$ cat src/rtl/mips_cpu_hilo_muldiv.sv
// Iterative MIPS multiply/divide unit owning HI/LO: shift-add multiply, restoring divide,
// 32 iterations plus a sign-fix cycle; MTHI/MTLO complete in a single cycle.
module mips_cpu_hilo_muldiv #(
   parameter logic [31:0] DIV0_LO = 32'hFFFFFFFF
) (
   input  logic        clk,
   input  logic        reset,
   input  logic        clk_enable,
   input  logic        start,
   input  logic [2:0]  op,
   input  logic [31:0] op_a,
   input  logic [31:0] op_b,
   output logic        busy,
   output logic        done,
   output logic [31:0] hi,
   output logic [31:0] lo
);

   typedef enum logic [1:0] {
      S_IDLE = 2'd0,
      S_RUN  = 2'd1,
      S_FIX  = 2'd2
   } state_t;

   state_t      r_state;
   state_t      w_state_next;

   // r_acc is {product} for multiply and {remainder, dividend/quotient} for divide
   logic [63:0] r_acc;
   logic [31:0] r_opnd;
   logic [4:0]  r_cnt;
   logic        r_is_div;
   logic        r_neg_lo;
   logic        r_neg_hi;
   logic        r_div0;
   logic [31:0] r_hi;
   logic [31:0] r_lo;
   logic        r_done;

   logic        w_signed;
   logic [31:0] w_abs_a;
   logic [31:0] w_abs_b;
   logic [32:0] w_mul_sum;
   logic [63:0] w_mul_acc;
   logic [32:0] w_div_shift;
   logic        w_div_ge;
   logic [31:0] w_div_diff;
   logic [63:0] w_div_acc;
   logic [63:0] w_prod_fix;
   logic [31:0] w_quo_fix;
   logic [31:0] w_rem_fix;

   assign w_signed = ~op[0];
   assign w_abs_a  = (w_signed && op_a[31]) ? (32'd0 - op_a) : op_a;
   assign w_abs_b  = (w_signed && op_b[31]) ? (32'd0 - op_b) : op_b;

   assign w_mul_sum = {1'b0, r_acc[63:32]} + (r_acc[0] ? {1'b0, r_opnd} : 33'd0);
   assign w_mul_acc = {w_mul_sum, r_acc[31:1]};

   // Remainder is below the divisor, so when the trial subtraction succeeds the
   // difference always fits in 32 bits.
   assign w_div_shift = r_acc[63:31];
   assign w_div_ge    = (w_div_shift >= {1'b0, r_opnd});
   assign w_div_diff  = w_div_shift[31:0] - r_opnd;
   assign w_div_acc   = w_div_ge ? {w_div_diff, r_acc[30:0], 1'b1}
                                 : {w_div_shift[31:0], r_acc[30:0], 1'b0};

   assign w_prod_fix = r_neg_lo ? (64'd0 - r_acc) : r_acc;
   assign w_quo_fix  = r_neg_lo ? (32'd0 - r_acc[31:0]) : r_acc[31:0];
   assign w_rem_fix  = r_neg_hi ? (32'd0 - r_acc[63:32]) : r_acc[63:32];

   always_comb begin
      w_state_next = r_state;
      case (r_state)
         S_IDLE:  if (start && !op[2]) w_state_next = S_RUN;
         S_RUN:   if (r_cnt == 5'd31) w_state_next = S_FIX;
         S_FIX:   w_state_next = S_IDLE;
         default: w_state_next = S_IDLE;
      endcase
   end

   always_ff @(posedge clk) begin
      if (!reset) begin
         r_state  <= S_IDLE;
         r_acc    <= 64'd0;
         r_opnd   <= 32'd0;
         r_cnt    <= 5'd0;
         r_is_div <= 1'b0;
         r_neg_lo <= 1'b0;
         r_neg_hi <= 1'b0;
         r_div0   <= 1'b0;
         r_hi     <= 32'd0;
         r_lo     <= 32'd0;
         r_done   <= 1'b0;
      end else if (clk_enable) begin
         r_state <= w_state_next;
         r_done  <= 1'b0;
         case (r_state)
            S_IDLE: begin
               if (start) begin
                  case (op)
                     3'b100: r_hi <= op_a;
                     3'b101: r_lo <= op_a;
                     3'b000, 3'b001, 3'b010, 3'b011: begin
                        r_is_div <= op[1];
                        r_cnt    <= 5'd0;
                        r_neg_lo <= w_signed & (op_a[31] ^ op_b[31]);
                        r_neg_hi <= w_signed & op_a[31];
                        r_div0   <= op[1] & (op_b == 32'd0);
                        // Divide walks the dividend through the low half; multiply walks the multiplier
                        if (op[1]) begin
                           r_opnd <= w_abs_b;
                           r_acc  <= {32'd0, w_abs_a};
                        end else begin
                           r_opnd <= w_abs_a;
                           r_acc  <= {32'd0, w_abs_b};
                        end
                     end
                     default: ;
                  endcase
               end
            end
            S_RUN: begin
               r_acc <= r_is_div ? w_div_acc : w_mul_acc;
               r_cnt <= r_cnt + 5'd1;
            end
            S_FIX: begin
               r_done <= 1'b1;
               if (r_is_div) begin
                  // A zero divisor leaves |dividend| as remainder, so the sign fix restores op_a
                  r_hi <= w_rem_fix;
                  r_lo <= r_div0 ? DIV0_LO : w_quo_fix;
               end else begin
                  r_hi <= w_prod_fix[63:32];
                  r_lo <= w_prod_fix[31:0];
               end
            end
            default: ;
         endcase
      end
   end

   assign busy = (r_state != S_IDLE);
   assign done = r_done;
   assign hi   = r_hi;
   assign lo   = r_lo;

endmodule
$ cat config.mk
export PLATFORM = asap7
export DESIGN_NAME = mips_cpu_hilo_muldiv
export DESIGN_NICKNAME = d
export VERILOG_FILES = /design/src/rtl/mips_cpu_hilo_muldiv.sv
export SDC_FILE = /design/constraint.sdc
export NUM_CORES = 1
export LEC_CHECK = 0
export BUFFER_PORTS_ARGS = -buffer_cell BUFx4_ASAP7_75t_R
export CORE_MARGIN = 1
export CORE_UTILIZATION = 55
export CORNER = TC
export DETAILED_ROUTE_END_ITERATION = 16
export PLACE_DENSITY_LB_ADDON = 0.08
export REMOVE_ABC_BUFFERS = 1
export SLEW_MARGIN = 20
export SYNTH_ARGS = -nofsm -noshare
export SYNTH_HDL_FRONTEND = slang
export SYNTH_SLANG_ARGS = --single-unit
$ cat constraint.sdc
# times in ps, capacitances in fF
create_clock -name clk -period 1710 [get_ports clk]
set_input_delay 85.5 -clock clk [delete_from_list [all_inputs] [get_ports clk]]
set_output_delay 85.5 -clock clk [all_outputs]
set_load 2 [all_outputs]
==> results.ini, run 1 <==
[sta]
max_freq_mhz=1620
drv_slew=0
tightest_slew_ps=266
hold_viol_final=0
slew_headroom_pct=17.0
fin_crit_sh_pct=36.0
setup_viol=0
setup_tns_ps=0
rsz0062_at_grt=no
post-route-min-period_ps=616
fin_skew_ps=10.6

[critical_path]
crit_path_max_fanout=20
cp_data_required_time_ps=1784
cp_slowest_cell=NAND2x1
slowest_delay_ps=109
start_kind=flip-flop
critPathKind=flip-flop to flip-flop
end_kind=flip-flop
crit_path_frequent_cell=OA211x2
crit_chain=INVx1 -> AO22x1 -> AO32x1 -> OA211x2 -> OAI21x1 -> NAND2x1 -> AND4x1 -> XNOR2x2 -> OA211x2
arrival_ps=690

[cts]
ctsResizeCount=0
cts_buffers=17
holdBufCountCts=0
path_clk_slew_ps=15
htreeDepth=4
cts_tree=built
cts.sinks=172
postCtsSetupBuffers=0
cts-root-buf=BUFx8
cts_max_path_buffers=2
clock_latency_ps=86

[synthesis]
syn_area_sq_um=280
synth_top_cell_by_area=DFFHQNx1
yosys_warnings=1
yosysTopAreaCellShare_pct=17.9
ys_seq_elements=172
post_synth.cell_area_avg_sq_um=0.115
yosysSeqAreaShare_pct=17.9
syn_inst=2431
yosys-top-cells-area=DFFHQNx1, XNOR2x2, AO21x1
yosysUniqueCellTypes=39

[final_layout]
layout_common_cells=AO21x1, XNOR2x2, OA21x2
layout_commonest_cell=AO21x1
fillers=2828
diodes=0
layout-drive-gt1-share_pct=45.3
syn2layout_area_growth_pct=4.72
num-nets-final=2476

[power]
finalPower_uw=432
vdd_ir_drop_max_uv=679
leakage_nw=309
p_per_area_nw_per_um2=1470

[detailed_routing]
first_pass_iters=4
drc=0
dr_wl_m4_mm=1.03
via_per_inst=9.25
ant_nets=0
num_vias=23900
drtIter0Drc=582
m2_length_mm=2.93
wirelength_mm=8.23
wl_per_cell_microns=3.19
m3WireLength_mm=4.09

[die]
rows=83
fp.dieH_microns=24.6
die_w_microns=24.6
start_util_pct=55.5
ios=137
dieArea_sq_um=603
fp.coreArea_sq_um=505

[place]
port_buffers=136
dp_hpwl_mm=6.23
gp_congestion=0.648

[run]
drv_cap=0

[worst_hold_path]
min_path_type=input pin to flip-flop

[global_route]
grt_pass1_wl_mm=12.0
track_usage_pct=15.9
overflow=0
grt_max_degree=106
grt_pass1_vias=20500

[status]
status=complete, no violations

-- flip-flops by register name, summed over array words and instances (netlist names) --
register and count:
done 1, hi 32, lo 32, r_acc 64
r_cnt 5, r_div0 1, r_is_div 1, r_neg_hi 1
r_neg_lo 1, r_opnd 32, r_state 2
-- cell families (layout without fill, tap and decap cells) --
family	after synthesis	count (layout)	share of synthesized area [%]
buffers and inverters	379	363	7.99
flip-flops	172	172	17.9
XOR/XNOR	247	247	14.2
AND/OR/NAND/NOR	788	788	25.6
AO/OA/AOI/OAI	802	802	32.3
adder cells (fa/ha/maj)	43	43	2.07
-- worst max-delay path: cells and delay by family (launching register included) --
kind | cells | cell delay (ps)
AOI/OAI and AO/OA | 5 | 197
xor gates and xnor gates | 1 | 36
buffers and inverters | 1 | 76
DFF | 1 | 108
and+or+nand+nor | 2 | 168
-- worst paths after layout --
check	slack, ps	depth (start not counted)	start	endpoint
worst max-delay path	1094	9	r_acc[46]	r_acc[63]
worst min-delay path	43	3	clk_enable	r_state[0]
worst max register to register	1094	9	r_acc[46]	r_acc[63]
worst min register to register	63	1	hi[2]	hi[2]
-- synth_stat cells, drive strengths merged --
library cell	count
AO21	229
BUF	198
XNOR2	197
OA21	187
INV	181
DFFHQN	172
OA211	160
NAND2	159
AND2	150
OR3	104
AND3	98
NOR2	95
OR2	74
XOR2	50
AO32	47
AND4	42
MAJ	41
OAI21	31
AOI211	26
AO221	23
AOI21	23
OR4	22
OA22	21
AND5	19
OR5	14
AO22	10
AO31	8
AOI22	8
NAND3	8
AO222	6
OA31	6
OAI22	6
AO211	3
AOI221	3
NOR3	3
FA	2
OA221	2
OA33	2
OA222	1
-- area by class of cell --
cell class	count	area (sq um)	area share, %
clock buffer	25	6.97	2.38
sequential	172	50.2	17.1
clock inverter	6	0.525	0.179
inverter	181	7.93	2.71
multi-input combinational	1880	207	70.8
tap	166	4.84	1.65
timing repair buffer	151	15.3	5.20
-- power breakdown --
part / internal, mW / switching, mW / leakage [nW]
registers: 0.129 / 0.0109 / 38.3
clock network: 0.0876 / 0.0557 / 11.5
logic: 0.0732 / 0.0749 / 260
-- through the flow --
step,hold WS (ps),area (sq um),std cells,utilization [%],worst slack (ps)
after floorplan,56.4,265,2233,-,848
after global placement,59.8,286,2550,56.6,1103
after detailed placement,61.3,286,2550,56.6,1099
after CTS,40.1,293,2581,58.1,1097
after global routing,40.9,293,2581,58.1,1084
final,42.9,293,2581,58.1,1094
-- layer usage --
metal	vias to the layer above	global-route usage [%]	share of wire, %
M1	8572	-	-
M6	3	0	0.036
M2	13200	36.6	36
M4	191	4.06	13
M3	1859	33.2	50
M5	9	3.03	2.1
M7	-	0.0644	0.049
Power figures use the tool's default switching activity.
==> run 2: changes to the inputs <==
==> constraint.sdc (replaced) <==
# times in ps, capacitances in fF
create_clock -name clk -period 597 [get_ports clk]
set_input_delay 29.85 -clock clk [delete_from_list [all_inputs] [get_ports clk]]
set_output_delay 29.85 -clock clk [all_outputs]
set_load 2 [all_outputs]
==> run 2 against run 1 <==
Effect of this change: combinational power rose to 3.0 times the previous value; clock power rose to 2.9 times the previous value; sequential power rose to 2.8 times the previous value; critical path depth rose by 2.
==> results.ini, run 2 (same netlist as run 1, synthesis figures left out) <==
[run]
drv_cap=0  ; unchanged

[die]
die_w_microns=24.6  ; unchanged
dieArea_sq_um=603  ; unchanged
start_util_pct=55.5  ; unchanged
rows=83  ; unchanged
fp.dieH_microns=24.6  ; unchanged
fp.coreArea_sq_um=505  ; unchanged
ios=137  ; unchanged

[critical_path]
crit_path_frequent_cell=OA211x2
start_kind=flip-flop
worst-r2r-cell-count=11  ; +2
cp_slowest_cell=DFFHQNx1
end_kind=flip-flop
arrival_ps=608  ; -81 ps
critPathKind=flip-flop to flip-flop
crit_buf_inv=2  ; +1
cp_data_required_time_ps=664  ; -1120 ps
crit_chain=INVx1 -> OA211x2 -> AO21x1 -> OA211x2 -> OR4x1 -> AOI21x1 -> BUFx3 -> AND2x2 -> OA31x2 -> OA211x2 -> AO32x1
crit_family=compound AO/OA/AOI/OAI gates
setup.worst_path.start=r_acc[58]
rrSetupSlack_ps=56  ; -1038 ps
crit_path_max_fanout=23  ; +15%
r2r_start=r_acc[58]
timing.rr.end=r_acc[53]
slowest_delay_ps=81  ; -28 ps

[sta]
post-route-min-period_ps=541  ; -74.7 ps
fin_crit_sh_pct=90.7  ; +55 points
worst_slack_ps=55.6  ; -1038 ps
fin_skew_ps=7.41  ; -3.18 ps
drv_slew=0  ; unchanged
setup_tns_ps=0  ; unchanged
slew_headroom_pct=23.5  ; +6.5 points
rsz0062_at_grt=no
setup_viol=0  ; unchanged
max_freq_mhz=1850  ; +14%
tightest_slew_ps=245  ; -20.9 ps
hold_viol_final=0  ; unchanged

[detailed_routing]
m3WireLength_mm=4.02  ; -1.9%
ant_nets=0  ; unchanged
wl_per_cell_microns=3.15  ; -1.2%
via_per_inst=9.14  ; -1.2%
wirelength_mm=8.36  ; +1.5%
drc=0  ; unchanged
num_vias=24200  ; +1.5%
drtIter0Drc=565  ; -2.9%
m2_length_mm=3.08  ; +5.4%
dr_wl_m4_mm=1.02  ; -1.2%
first_pass_iters=6  ; +2

[cts]
clock_latency_ps=83  ; -3 ps
htreeDepth=4  ; unchanged
ctsResizeCount=0  ; unchanged
cts-root-buf=BUFx8
cts_tree=built
path_clk_slew_ps=16  ; about the same
cts_max_path_buffers=2  ; unchanged
cts_buffers=17  ; unchanged
cts.sinks=172  ; unchanged
postCtsSetupBuffers=0  ; unchanged

[global_route]
track_usage_pct=16.1  ; +0.25 points
grt_max_degree=90  ; -15%
grt_pass1_wl_mm=12.2  ; +1.7%
overflow=0  ; unchanged
grt_pass1_vias=20700  ; +0.76%

[place]
gp_congestion=0.662  ; +2.3%
dpl_cell_area_sq_um=291  ; +2.0%
place_ws_ps=69.8  ; -1030 ps
port_buffers=136  ; unchanged
dp_hpwl_mm=6.38  ; +2.3%

[worst_hold_path]
min_path_cells=3  ; unchanged
worst_hold_path.endpoint=r_opnd[18]
min_path_type=input pin to flip-flop
hold_path_startpoint=op_b[18]

[power]
p_per_area_nw_per_um2=4170  ; +180%
leakage_nw=324  ; +4.5%
finalPower_mw=1.25  ; +190%
vdd_ir_drop_max_uv=1990  ; +190%

[final_layout]
top_register=r_acc
largest_reg_flops=64  ; unchanged
num-nets-final=2545  ; +2.8%
layout-drive-gt1-share_pct=46.8  ; +1.5 points
layout_common_cells=AO21x1, XNOR2x2, OA21x2
layout_commonest_cell=AO21x1
diodes=0  ; unchanged
syn2layout_area_growth_pct=7.34
postLayoutCoreUtil_pct=59.5  ; +1.5 points
finish.instance_area_sq_um=300  ; +2.5%

[status]
status=complete, no violations

## run 2: changes by cell type in the layout (fill, tap and decap cells not counted), sizes merged
cell / delta
CKINVDC: +3
INV: +3
BUF: +64
## run 2: final cells by class
| cell class | instances | area (sq um) |
|---|---|---|
| Clock inverter | 12 | 2.01 |
| Sequential cell | 172 | 50.2 |
| Timing Repair Buffer | 220 | 21.7 |
| Clock buffer | 20 | 6.39 |
| Multi-Input combinational cell | 1880 | 207 |
| Tap cell | 166 | 4.84 |
| Fill cell | 2825 | 204 |
| Inverter | 181 | 7.93 |
## run 2: power by group
group | internal [mW] | total (mW) | switching [mW]
Sequential | 0.369 | 0.392 | 0.0237
Combinational | 0.216 | 0.439 | 0.223
Clock | 0.244 | 0.420 | 0.176
Total | 0.829 | 1.25 | 0.423
## run 2: worst max-delay path by stage
| stage | end | slack, ps | cells past startpoint |
|---|---|---|---|
| after floorplan | hi[21] | -265 | 9 |
| after global placement | r_acc[53] | 75 | 11 |
| after detailed placement | r_acc[53] | 70 | 11 |
| after CTS | r_acc[53] | 67 | 11 |
| after global routing | r_acc[53] | 47 | 11 |
| final | r_acc[53] | 56 | 11 |
## run 2: routing by layer
| metal | global-route usage [%] | vias to the layer above | part of all wire (%) |
|---|---|---|---|
| M7 | 0 | - | 0 |
| M6 | 0 | 0 | 0.072 |
| M5 | 3.58 | 6 | 2.7 |
| M4 | 4.44 | 187 | 12 |
| M3 | 32.2 | 1939 | 48 |
| M2 | 38.3 | 13400 | 37 |
| M1 | - | 8711 | - |
## run 2: tightest hold or removal path, stage by stage
cell	delay [ps]
BUFx4	20
XOR2x2	29
AO21x1	21
## run 2: stage by stage
| step | instances | hold WS (ps) |
|---|---|---|
| 6_report | 2651 | 4.67 |
| 5_1_grt | 2651 | 0.453 |
| 4_1_cts | 2651 | 0.645 |
| 3_5_place_dp | 2610 | 59.3 |
| 3_3_place_gp | 2608 | 60.4 |
| 2_1_floorplan | 2233 | 31.7 |
## run 2: what timing repair did
item,in CTS,in global routing
endpoints found under the hold margin,9,0
hold buffers,9,0
endpoints found under the setup margin,0,0
